### config.mk
export PLATFORM = asap7
export DESIGN_NAME = instr_encode
export DESIGN_NICKNAME = d
export VERILOG_FILES = /design/src/rtl/mips_isa_pkg.sv /design/src/rtl/instr_pack.sv /design/src/rtl/instr_encode.sv
export SDC_FILE = /design/constraint.sdc
export NUM_CORES = 1
export LEC_CHECK = 0
export ABC_AREA = 1
export BUFFER_PORTS_ARGS = -buffer_cell BUFx4_ASAP7_75t_R
export CORE_MARGIN = 2.5
export CORE_UTILIZATION = 50
export CORNER = BC
export CTS_CLUSTER_DIAMETER = 20
export DETAILED_ROUTE_END_ITERATION = 8
export PLACE_DENSITY = 0.78
export SYNTH_ARGS = -nofsm -noshare
export SYNTH_HDL_FRONTEND = slang
export SYNTH_SLANG_ARGS = --single-unit
### constraint.sdc
# times in ps, capacitances in fF
create_clock -name clk -period 430 [get_ports clk]
set_input_delay 21.5 -clock clk [delete_from_list [all_inputs] [get_ports clk]]
set_output_delay 21.5 -clock clk [all_outputs]
set_load 1 [all_outputs]
### src/rtl/mips_isa_pkg.sv
// Shared MIPS-subset ISA constants: op codes, major opcodes, funct codes and encoder FSM states.
// Used by the encoder and intended to be shared with decode logic.
package mips_isa_pkg;

    typedef enum logic [4:0] {
        OpAdd   = 5'd0,
        OpSub, OpSlt, OpSltu, OpAnd, OpOr, OpNor, OpXor,
        OpSll, OpSrl, OpSra, OpSllv, OpSrlv, OpSrav,
        OpAddi, OpAndi, OpOri, OpXori, OpSlti, OpSltiu,
        OpLw, OpSw, OpBeq, OpBne, OpBlez, OpBgtz,
        OpJ,
        OpHalt  = 5'd31
    } op_e;

    localparam logic [5:0] OpcSpecial = 6'b000000;
    localparam logic [5:0] OpcJ       = 6'b000010;
    localparam logic [5:0] OpcBeq     = 6'b000100;
    localparam logic [5:0] OpcBne     = 6'b000101;
    localparam logic [5:0] OpcBlez    = 6'b000110;
    localparam logic [5:0] OpcBgtz    = 6'b000111;
    localparam logic [5:0] OpcAddi    = 6'b001000;
    localparam logic [5:0] OpcSlti    = 6'b001010;
    localparam logic [5:0] OpcSltiu   = 6'b001011;
    localparam logic [5:0] OpcAndi    = 6'b001100;
    localparam logic [5:0] OpcOri     = 6'b001101;
    localparam logic [5:0] OpcXori    = 6'b001110;
    localparam logic [5:0] OpcLw      = 6'b100011;
    localparam logic [5:0] OpcSw      = 6'b101011;

    localparam logic [5:0] FnSll  = 6'b000000;
    localparam logic [5:0] FnSrl  = 6'b000010;
    localparam logic [5:0] FnSra  = 6'b000011;
    localparam logic [5:0] FnAdd  = 6'b100000;
    localparam logic [5:0] FnSub  = 6'b100010;
    localparam logic [5:0] FnAnd  = 6'b100100;
    localparam logic [5:0] FnOr   = 6'b100101;
    localparam logic [5:0] FnXor  = 6'b100110;
    localparam logic [5:0] FnNor  = 6'b100111;
    localparam logic [5:0] FnSlt  = 6'b101010;
    localparam logic [5:0] FnSltu = 6'b101011;

    typedef enum logic [1:0] {
        StEmpty   = 2'd0,
        StFull    = 2'd1,
        StStopped = 2'd2
    } state_e;

endpackage

### src/rtl/instr_pack.sv
// Combinational field packer: op code plus operand fields to a 32-bit MIPS word,
// with flags for illegal ops and HALT.
module instr_pack
    import mips_isa_pkg::*;
(
    input  logic [4:0]  op_i,
    input  logic [4:0]  rs_i,
    input  logic [4:0]  rt_i,
    input  logic [4:0]  rd_i,
    input  logic [4:0]  shift_i,
    input  logic [15:0] imm_i,
    input  logic [25:0] targ_addr_i,
    output logic [31:0] word_o,
    output logic        illegal_o,
    output logic        halt_o
);

    logic       is_r, is_i, is_j;
    logic [5:0] funct, opcode;
    logic [4:0] shamt, rt_eff;

    always_comb begin
        is_r      = 1'b0;
        is_i      = 1'b0;
        is_j      = 1'b0;
        funct     = 6'd0;
        opcode    = 6'd0;
        shamt     = 5'd0;
        rt_eff    = rt_i;
        illegal_o = 1'b0;
        halt_o    = 1'b0;
        case (op_i)
            OpAdd:  begin is_r = 1'b1; funct = FnAdd;  end
            OpSub:  begin is_r = 1'b1; funct = FnSub;  end
            OpSlt:  begin is_r = 1'b1; funct = FnSlt;  end
            OpSltu: begin is_r = 1'b1; funct = FnSltu; end
            OpAnd:  begin is_r = 1'b1; funct = FnAnd;  end
            OpOr:   begin is_r = 1'b1; funct = FnOr;   end
            OpNor:  begin is_r = 1'b1; funct = FnNor;  end
            OpXor:  begin is_r = 1'b1; funct = FnXor;  end
            // Constant shifts by zero would encode identically to the variable forms.
            OpSll:  begin is_r = 1'b1; funct = FnSll; shamt = shift_i;
                          illegal_o = (shift_i == 5'd0); end
            OpSrl:  begin is_r = 1'b1; funct = FnSrl; shamt = shift_i;
                          illegal_o = (shift_i == 5'd0); end
            OpSra:  begin is_r = 1'b1; funct = FnSra; shamt = shift_i;
                          illegal_o = (shift_i == 5'd0); end
            OpSllv: begin is_r = 1'b1; funct = FnSll;  end
            OpSrlv: begin is_r = 1'b1; funct = FnSrl;  end
            OpSrav: begin is_r = 1'b1; funct = FnSra;  end
            OpAddi:  begin is_i = 1'b1; opcode = OpcAddi;  end
            OpAndi:  begin is_i = 1'b1; opcode = OpcAndi;  end
            OpOri:   begin is_i = 1'b1; opcode = OpcOri;   end
            OpXori:  begin is_i = 1'b1; opcode = OpcXori;  end
            OpSlti:  begin is_i = 1'b1; opcode = OpcSlti;  end
            OpSltiu: begin is_i = 1'b1; opcode = OpcSltiu; end
            OpLw:    begin is_i = 1'b1; opcode = OpcLw;    end
            OpSw:    begin is_i = 1'b1; opcode = OpcSw;    end
            OpBeq:   begin is_i = 1'b1; opcode = OpcBeq;   end
            OpBne:   begin is_i = 1'b1; opcode = OpcBne;   end
            OpBlez:  begin is_i = 1'b1; opcode = OpcBlez; rt_eff = 5'd0; end
            OpBgtz:  begin is_i = 1'b1; opcode = OpcBgtz; rt_eff = 5'd0; end
            OpJ:     is_j = 1'b1;
            OpHalt:  halt_o = 1'b1;
            default: illegal_o = 1'b1;
        endcase
    end

    always_comb begin
        word_o = 32'd0;
        if (!illegal_o) begin
            if (is_r) begin
                word_o = {OpcSpecial, rs_i, rt_i, rd_i, shamt, funct};
            end else if (is_i) begin
                word_o = {opcode, rs_i, rt_eff, imm_i};
            end else if (is_j) begin
                word_o = {OpcJ, targ_addr_i};
            end
        end
    end

endmodule

### src/rtl/instr_encode.sv
// Instruction encoder: valid/ready front end, one-word output register, address and
// emitted-word counters, sticky illegal-op flag and HALT/resume control.
module instr_encode
    import mips_isa_pkg::*;
(
    input  logic        clk,
    input  logic        rst,
    input  logic        in_valid,
    output logic        in_ready,
    input  logic [4:0]  op,
    input  logic [4:0]  rs,
    input  logic [4:0]  rt,
    input  logic [4:0]  rd,
    input  logic [4:0]  shift,
    input  logic [15:0] imm,
    input  logic [25:0] targ_addr,
    output logic        out_valid,
    input  logic        out_ready,
    output logic [31:0] instr,
    output logic [9:0]  addr,
    input  logic        base_load,
    input  logic [9:0]  base_addr,
    output logic        err,
    input  logic        err_clr,
    output logic        stopped,
    input  logic        resume,
    output logic [10:0] count
);

    state_e      state_q;
    logic        out_valid_q, err_q, stopped_q;
    logic [31:0] instr_q;
    logic [9:0]  addr_q, nxt_q;
    logic [10:0] count_q;

    logic [31:0] pack_word;
    logic        pack_illegal, pack_halt;
    logic        hs, acc, load;
    logic [9:0]  nxt_base;

    instr_pack u_pack (
        .op_i        (op),
        .rs_i        (rs),
        .rt_i        (rt),
        .rd_i        (rd),
        .shift_i     (shift),
        .imm_i       (imm),
        .targ_addr_i (targ_addr),
        .word_o      (pack_word),
        .illegal_o   (pack_illegal),
        .halt_o      (pack_halt)
    );

    // Acceptance in FULL implies the pending word fires in the same cycle.
    assign in_ready = (state_q == StEmpty) || ((state_q == StFull) && out_ready);
    assign hs       = out_valid_q && out_ready;
    assign acc      = in_valid && in_ready;
    assign load     = acc && !pack_illegal && !pack_halt;
    assign nxt_base = base_load ? base_addr : nxt_q;

    always_ff @(posedge clk or posedge rst) begin
        if (rst) begin
            state_q     <= StEmpty;
            out_valid_q <= 1'b0;
            instr_q     <= 32'd0;
            addr_q      <= 10'd0;
            nxt_q       <= 10'd0;
            count_q     <= 11'd0;
            err_q       <= 1'b0;
            stopped_q   <= 1'b0;
        end else begin
            if (acc && pack_illegal) begin
                err_q <= 1'b1;
            end else if (err_clr) begin
                err_q <= 1'b0;
            end

            if (hs && (count_q != 11'd2047)) begin
                count_q <= count_q + 11'd1;
            end

            if (load) begin
                instr_q <= pack_word;
                addr_q  <= nxt_base;
                nxt_q   <= nxt_base + 10'd1;
            end else if (base_load) begin
                nxt_q <= base_addr;
            end

            case (state_q)
                StEmpty: begin
                    if (load) begin
                        state_q     <= StFull;
                        out_valid_q <= 1'b1;
                    end else if (acc && pack_halt) begin
                        state_q   <= StStopped;
                        stopped_q <= 1'b1;
                    end
                end
                StFull: begin
                    if (acc) begin
                        if (pack_halt) begin
                            state_q     <= StStopped;
                            out_valid_q <= 1'b0;
                            stopped_q   <= 1'b1;
                        end else if (pack_illegal) begin
                            state_q     <= StEmpty;
                            out_valid_q <= 1'b0;
                        end
                    end else if (hs) begin
                        state_q     <= StEmpty;
                        out_valid_q <= 1'b0;
                    end
                end
                StStopped: begin
                    if (resume) begin
                        state_q   <= StEmpty;
                        stopped_q <= 1'b0;
                    end
                end
                default: begin
                    state_q     <= StEmpty;
                    out_valid_q <= 1'b0;
                    stopped_q   <= 1'b0;
                end
            endcase
        end
    end

    assign out_valid = out_valid_q;
    assign instr     = instr_q;
    assign addr      = addr_q;
    assign count     = count_q;
    assign err       = err_q;
    assign stopped   = stopped_q;

endmodule

; ---- Word-level counts from Yosys, hierarchy flattened
; Index checks and enable logic that the tools add are counted.
[classes]
n_addsub = 2
n_mul = 0
n_div = 0
n_lt_le_gt_ge = 0
n_eq_ne = 39
shift = 0
mux = 37
bitwise_logic = 1
n_reduce_logical = 25
[ops]
columns = cell, count
row1 = $mux 32, 3
row2 = $pmux 6 s12, 1
row3 = $eq 5x5->1 const B, 12
row4 = $pmux 6 s10, 1
row5 = $eq 5x4->1 const B, 8
row6 = $mux 28, 1
row7 = $reduce_or 25->1, 1
row8 = $eq 5x3->1 const B, 4
row9 = $mux 10, 2
row10 = $mux 1, 16
row11 = $mux 2, 7
row12 = $reduce_or 14->1, 1
row13 = $reduce_or 12->1, 1
row14 = $add 11x1->11 const B, 1
row15 = $ne 11x11->1 const B, 1
row16 = $add 10x1->10 const B, 1
row17 = $eq 5x2->1 const B, 2
row18 = $logic_not 5->1, 2
row19 = $mux 5, 2
row20 = $ne 2x2->1 const B, 5
row21 = $logic_and 1x1->1, 8
row22 = $reduce_and 4->1, 2
row23 = $pmux 1 s3, 2
row24 = $pmux 2 s3, 1
row25 = 16 further kinds, 19
[word_totals]
ff_bits = 68
latch_bits = 0
ram_bits = 0
romBits = 0
in_bits = 84
elab_cells = 112
memories = 0

; ---- Logic depth before layout (Yosys ltp)
[logic_depth]
word_depth = 8
depth_mapped = 13
depth_no_buf = 12

; ---- Cells and area by module
; Synthesis repeated with hierarchy kept, for this count alone.
[hier_totals]
cells_unflattened = 537
hier_area_um2 = 70.407
[by_module_without_submodules]
columns = mod, instances, cells_each, area_per_inst_um2, seq_area_each_um2
row1 = instr_encode, 1, 357, 51.482, 25.777
row2 = instr_pack, 1, 180, 18.925, 0.000

; ---- Worst setup path before layout
; OpenSTA, ideal clock, no wires.
[synth_path]
path_kind = register to register
from = register count_q[0] (netlist: count[0])
to = register count_q[0] (netlist: count[0])
arrival_ps = 227.0
required_ps = 415.3
path_slack_ps = 188.3
stages_incl_launch_ff = 11
n_path_buf = 1
period_less_slack_ps = 241.7
cell_sequence = DFFASRHQNx1 -> NOR2x1 -> AND2x2 -> NAND2x1 -> NOR2x1 -> NAND2x1 -> NOR2x1 -> NAND2x1 -> OAI21x1 -> BUFx6f -> XOR2x2
[synth_between]
elab_chain_cells = 2
elab_cells_between_ends = 3
[synth_lines]
columns = item, line_no
row1 = from (decl), instr_encode.sv:34  ; logic [10:0] count_q;
row2 = from (signal assigned), instr_encode.sv:79  ; count_q <= count_q + 11'd1;
row3 = "parallel branches: the longest is 2 deep, another holds $add 11x1->11", -
; Several ways; the timed one is not identified.
; A chain may end at the register's enable or synchronous reset.

; ---- Worst setup path in the final report
[layout_path]
from = register state_q[1]
to = register instr_q[28] (netlist: instr[28])
[layout_between]
elab_chain_cells = 6
elab_cells_between_ends = 7
[layout_lines]
columns = item, line_no
row1 = from (decl), instr_encode.sv:30  ; state_e state_q;
row2 = from (signal assigned), instr_encode.sv:63  ; state_q <= StEmpty;
row3 = from (signal assigned), instr_encode.sv:93  ; state_q <= StFull;
row4 = from (signal assigned), instr_encode.sv:96  ; state_q <= StStopped;
row5 = $eq 2x1->1, instr_encode.sv:55  ; assign in_ready = (state_q == StEmpty) || ((state_q == StFull) && out_ready);
row6 = $logic_and 1x1->1, instr_encode.sv:55
row7 = $logic_or 1x1->1 (*), instr_encode.sv:55
row8 = $logic_and 1x1->1 (*), instr_encode.sv:57  ; assign acc = in_valid && in_ready;
row9 = $logic_and 1x1->1 (*) (2 in series), instr_encode.sv:58  ; assign load = acc && !pack_illegal && !pack_halt;
row10 = to (signal assigned), instr_encode.sv:83  ; instr_q <= pack_word;
row11 = to (decl), instr_encode.sv:32  ; logic [31:0] instr_q;
; Mark *: on every way between the ends. The rest lies on a longest branch, timed or not.

==> flow_summary.toml <==
[global_route]
grt_max_degree = 68
grt-ovfl-total = 0
grt_pass1_vias = 4568
grt_pass1_wl_mm = 2.347
grtUsageTotal = 0.06949

[route]
wl_mm = 1.513
routed-wl-m3_microns = 681
vias = 4713
vias_per_cell = 6.161
wl_per_cell_microns = 1.978
drtIter0Drc = 88
drc = 0
dr_wl_m4_microns = 204
wl_m2_microns = 494
drtPass1Iterations = 4
drtAntennaViolNets = 0

[clocking]
insertion_delay_ps = 45
clkTransAtPathRegs_ps = 16
cts_resized = 0
cts_tree = "done"
htreeDepth = 3
clock-sinks = 67
cts_max_path_buffers = 2
root_buffer = "BUFx4"
cts_buffers = 9

[critical_path]
arrival_ps = 320
cp_common_cell = "AO21x1"
reg2reg_setup_slack_ps = 141
crit_buf_inv = 2
required_ps = 461
crit_path_end_kind = "flop"
crit_type = "flop to flop"
cp_cell_sequence = "AND2x2 -> AO21x1 -> AND3x1 -> INVx2 -> NOR2x2 -> BUFx3 -> OA21x2 -> AO21x1"
ff2ff_path_depth = 8
crit_path_max_incr_delay_ps = 53
cp_max_fo = 27
cp-start-kind = "flop"
r2r-end = "instr[28]$_DFFE_PP0P_"
worstReg2RegStart = "state_q[1]$_DFFE_PP0P_"
slowest_stage = "DFFASRHQNx1"
cpLargestDelayFamily = "simple AND/OR/NAND/NOR gates"

[cells_and_area]
utilization = 0.6888
stdcell_count = 765
drive_above_1_share = 0.3898
nets = 765
multi_input_area_sq_um = 31.55
nFillCells = 664
area_delta_synth_final_pct = 32.17
regArea_sq_um = 25.40
antenna_cells = 0

[timing]
fmax_ghz = 3.462
slew_headroom = 0.2732
rsz0062_at_grt = "false"
setup_viol = 0
fin_crit_sh = 0.6717
finalWorstSetupSlack_ps = 141.2
finClkSkew_ps = 2.737
worst_slew_pin_slew_ps = 232.6
slew_violations = 0
tns_ps = 0
min_period_ps = 288.8
hold_violations = 0

[logic_synthesis]
synth_ff_type = "DFFASRHQNx1"
yosysUniqueCellTypes = 34
yosysWarningCount = 1
synth_compound_area_frac = 0.2153
synth_cells = 470
synth_common_cells = "INVx1 (73), DFFASRHQNx1 (67), NOR2x1 (58)"
synthSimpleGateAreaFrac = 0.2401
ys_top_cells_by_area = "DFFASRHQNx1 (40%), NOR2x1 (8.1%), NAND2x1 (6.8%), INVx1 (5.1%), AO21x1 (4.4%)"
syn_area_sq_um = 62.91
syn_area_per_cell_sq_um = 0.1339
synth_xor_area_frac = 0.04612
synth_top_area_cell = "DFFASRHQNx1"
seq_area_frac_synth = 0.4037
ys_seq_elements = 67
async_flop_share = 1.000
synth_top_area_frac = 0.4037
yosysMostFrequentCell = "INVx1"
synth_comb_area_leader = "simple AND/OR/NAND/NOR gates"
synth_fa_ha_area_frac = 0

[die]
core-area_sq_um = 120.7
ios = 141
dieArea_sq_um = 263.0
placementRows = 40
die_height_microns = 16.22
die_w_microns = 16.22
start_util = 0.5211

[placement]
globalplace.congestion = 0.5280
pre_cts_slack_ps = 130.0
dp.cells = 735
port_buffers = 139
place_hpwl_mm = 1.228

[pwr]
power_density_nw_per_um2 = 11520
p_leak_nw = 43.69
peakVddDrop_v = 0.005719

[hold_path]
hold_depth = 3
min_from = "op[4]"
whs_endpoint = "instr[26]$_DFFE_PP0P_"
hold_path.class = "primary input to flop"

[outcome]
status = "complete, no violations"

[run]
drv_cap = 0
[sequential cells by signal (all words and copies together) (netlist names)]
signal	cells
addr	10
err	1
count	11
state_q	2
stopped	1
instr	31
nxt_q	10
out_valid	1
[layer usage]
| layer | vias up | share of wire | track usage |
|---|---|---|---|
| M7 | - | 0 | 0 |
| M6 | 0 | 0 | 0 |
| M5 | 0 | 0.087 | 0.03880 |
| M4 | 94 | 0.13 | 0.03958 |
| M3 | 292 | 0.45 | 0.1293 |
| M2 | 2478 | 0.33 | 0.1361 |
| M1 | 1849 | - | - |
[report_power, final]
group / switching [W] / internal [W]
logic: 0.000190 / 0.000249
clock network: 0.0000796 / 0.0000932
registers: 0.0000467 / 0.000300
[cell type report]
type,instances,area share
Sequential cell,67,0.3055
Tap cell,80,0.02806
Clock inverter,1,0.0008767
Timing Repair Buffer,156,0.1859
Inverter,81,0.04471
Multi-Input combinational cell,298,0.3794
Tie cell,68,0.03577
Clock buffer,14,0.01981
[repair_timing]
action                     in CTS  in global routing
setup endpoints to repair       0                  0
hold buffers                   15                  0
setup buffers                   0                  0
hold endpoints to repair        8                  0
[cell usage in the layout, fill, tap and decap left out]
cell type | Yosys | routed
TIELOx1 | 1 | 1
NOR3x1 | 3 | 3
OR4x1 | 4 | 4
OAI22x1 | 1 | 1
TIEHIx1 | 1 | 67
AO21x2 | 15 | 15
OA21x2 | 25 | 25
NOR2x1 | 58 | 58
INVx2 | 6 | 7
AO221x1 | 9 | 9
AO22x1 | 3 | 3
BUFx3 | 4 | 2
INVx3 | 1 | 2
AND2x2 | 12 | 12
XOR2x1 | 1 | 1
AND3x1 | 8 | 8
NAND2x1 | 49 | 49
NOR2x2 | 7 | 7
AO21x1 | 32 | 32
AOI21x1 | 12 | 12
INVx1 | 73 | 72
INVx4 | 1 | 1
NAND3x1 | 3 | 3
OAI21x1 | 14 | 14
AO32x1 | 4 | 4
AOI22x1 | 8 | 8
DFFASRHQNx1 | 67 | 67
BUFx12 | 0 | 1
OR2x2 | 1 | 1
OA22x2 | 1 | 1
BUFx2 | 11 | 17
BUFx8 | 0 | 2
BUFx4 | 0 | 148
XOR2x2 | 17 | 17
AND4x1 | 2 | 2
NAND2x2 | 9 | 9
[worst reg2reg max path, stage by stage (launching register included)]
cell and delay [ps]:
DFFASRHQNx1 53, AND2x2 24, AO21x1 22, AND3x1 35, INVx2 15, NOR2x2 35, BUFx3 51, OA21x2 29
AO21x1 11
[through the flow]
step	cell area, sq um	total power (W)	hold WS, ps
final	83.15	0.0009581	3.503
after detailed placement	80.34	0.0007864	34.64
after floorplan	65.80	0.0006222	16.80
after global placement	80.34	0.0007810	34.28
after global routing	83.15	0.0009957	2.335
after CTS	83.15	0.0009665	1.481
[how the worst max path moves through the flow]
stage          cells past startpoint              startpoint                    end
6_report                           8  state_q[1]$_DFFE_PP0P_  instr[28]$_DFFE_PP0P_
5_1_grt                            8  state_q[1]$_DFFE_PP0P_  instr[28]$_DFFE_PP0P_
4_1_cts                            8  state_q[1]$_DFFE_PP0P_  instr[28]$_DFFE_PP0P_
3_5_place_dp                      12                   op[3]  instr[28]$_DFFE_PP0P_
3_3_place_gp                      12                   op[3]  instr[28]$_DFFE_PP0P_
2_1_floorplan                     10    count[0]$_DFFE_PP0P_   count[0]$_DFFE_PP0P_
[kinds of logic after synthesis]
group | Yosys count
other cells | 2
compound gates | 124
xor+xnor | 18
buf+inv | 103
simple gates | 156
flops | 67
Note: power is estimated with default switching activity, not from simulation.
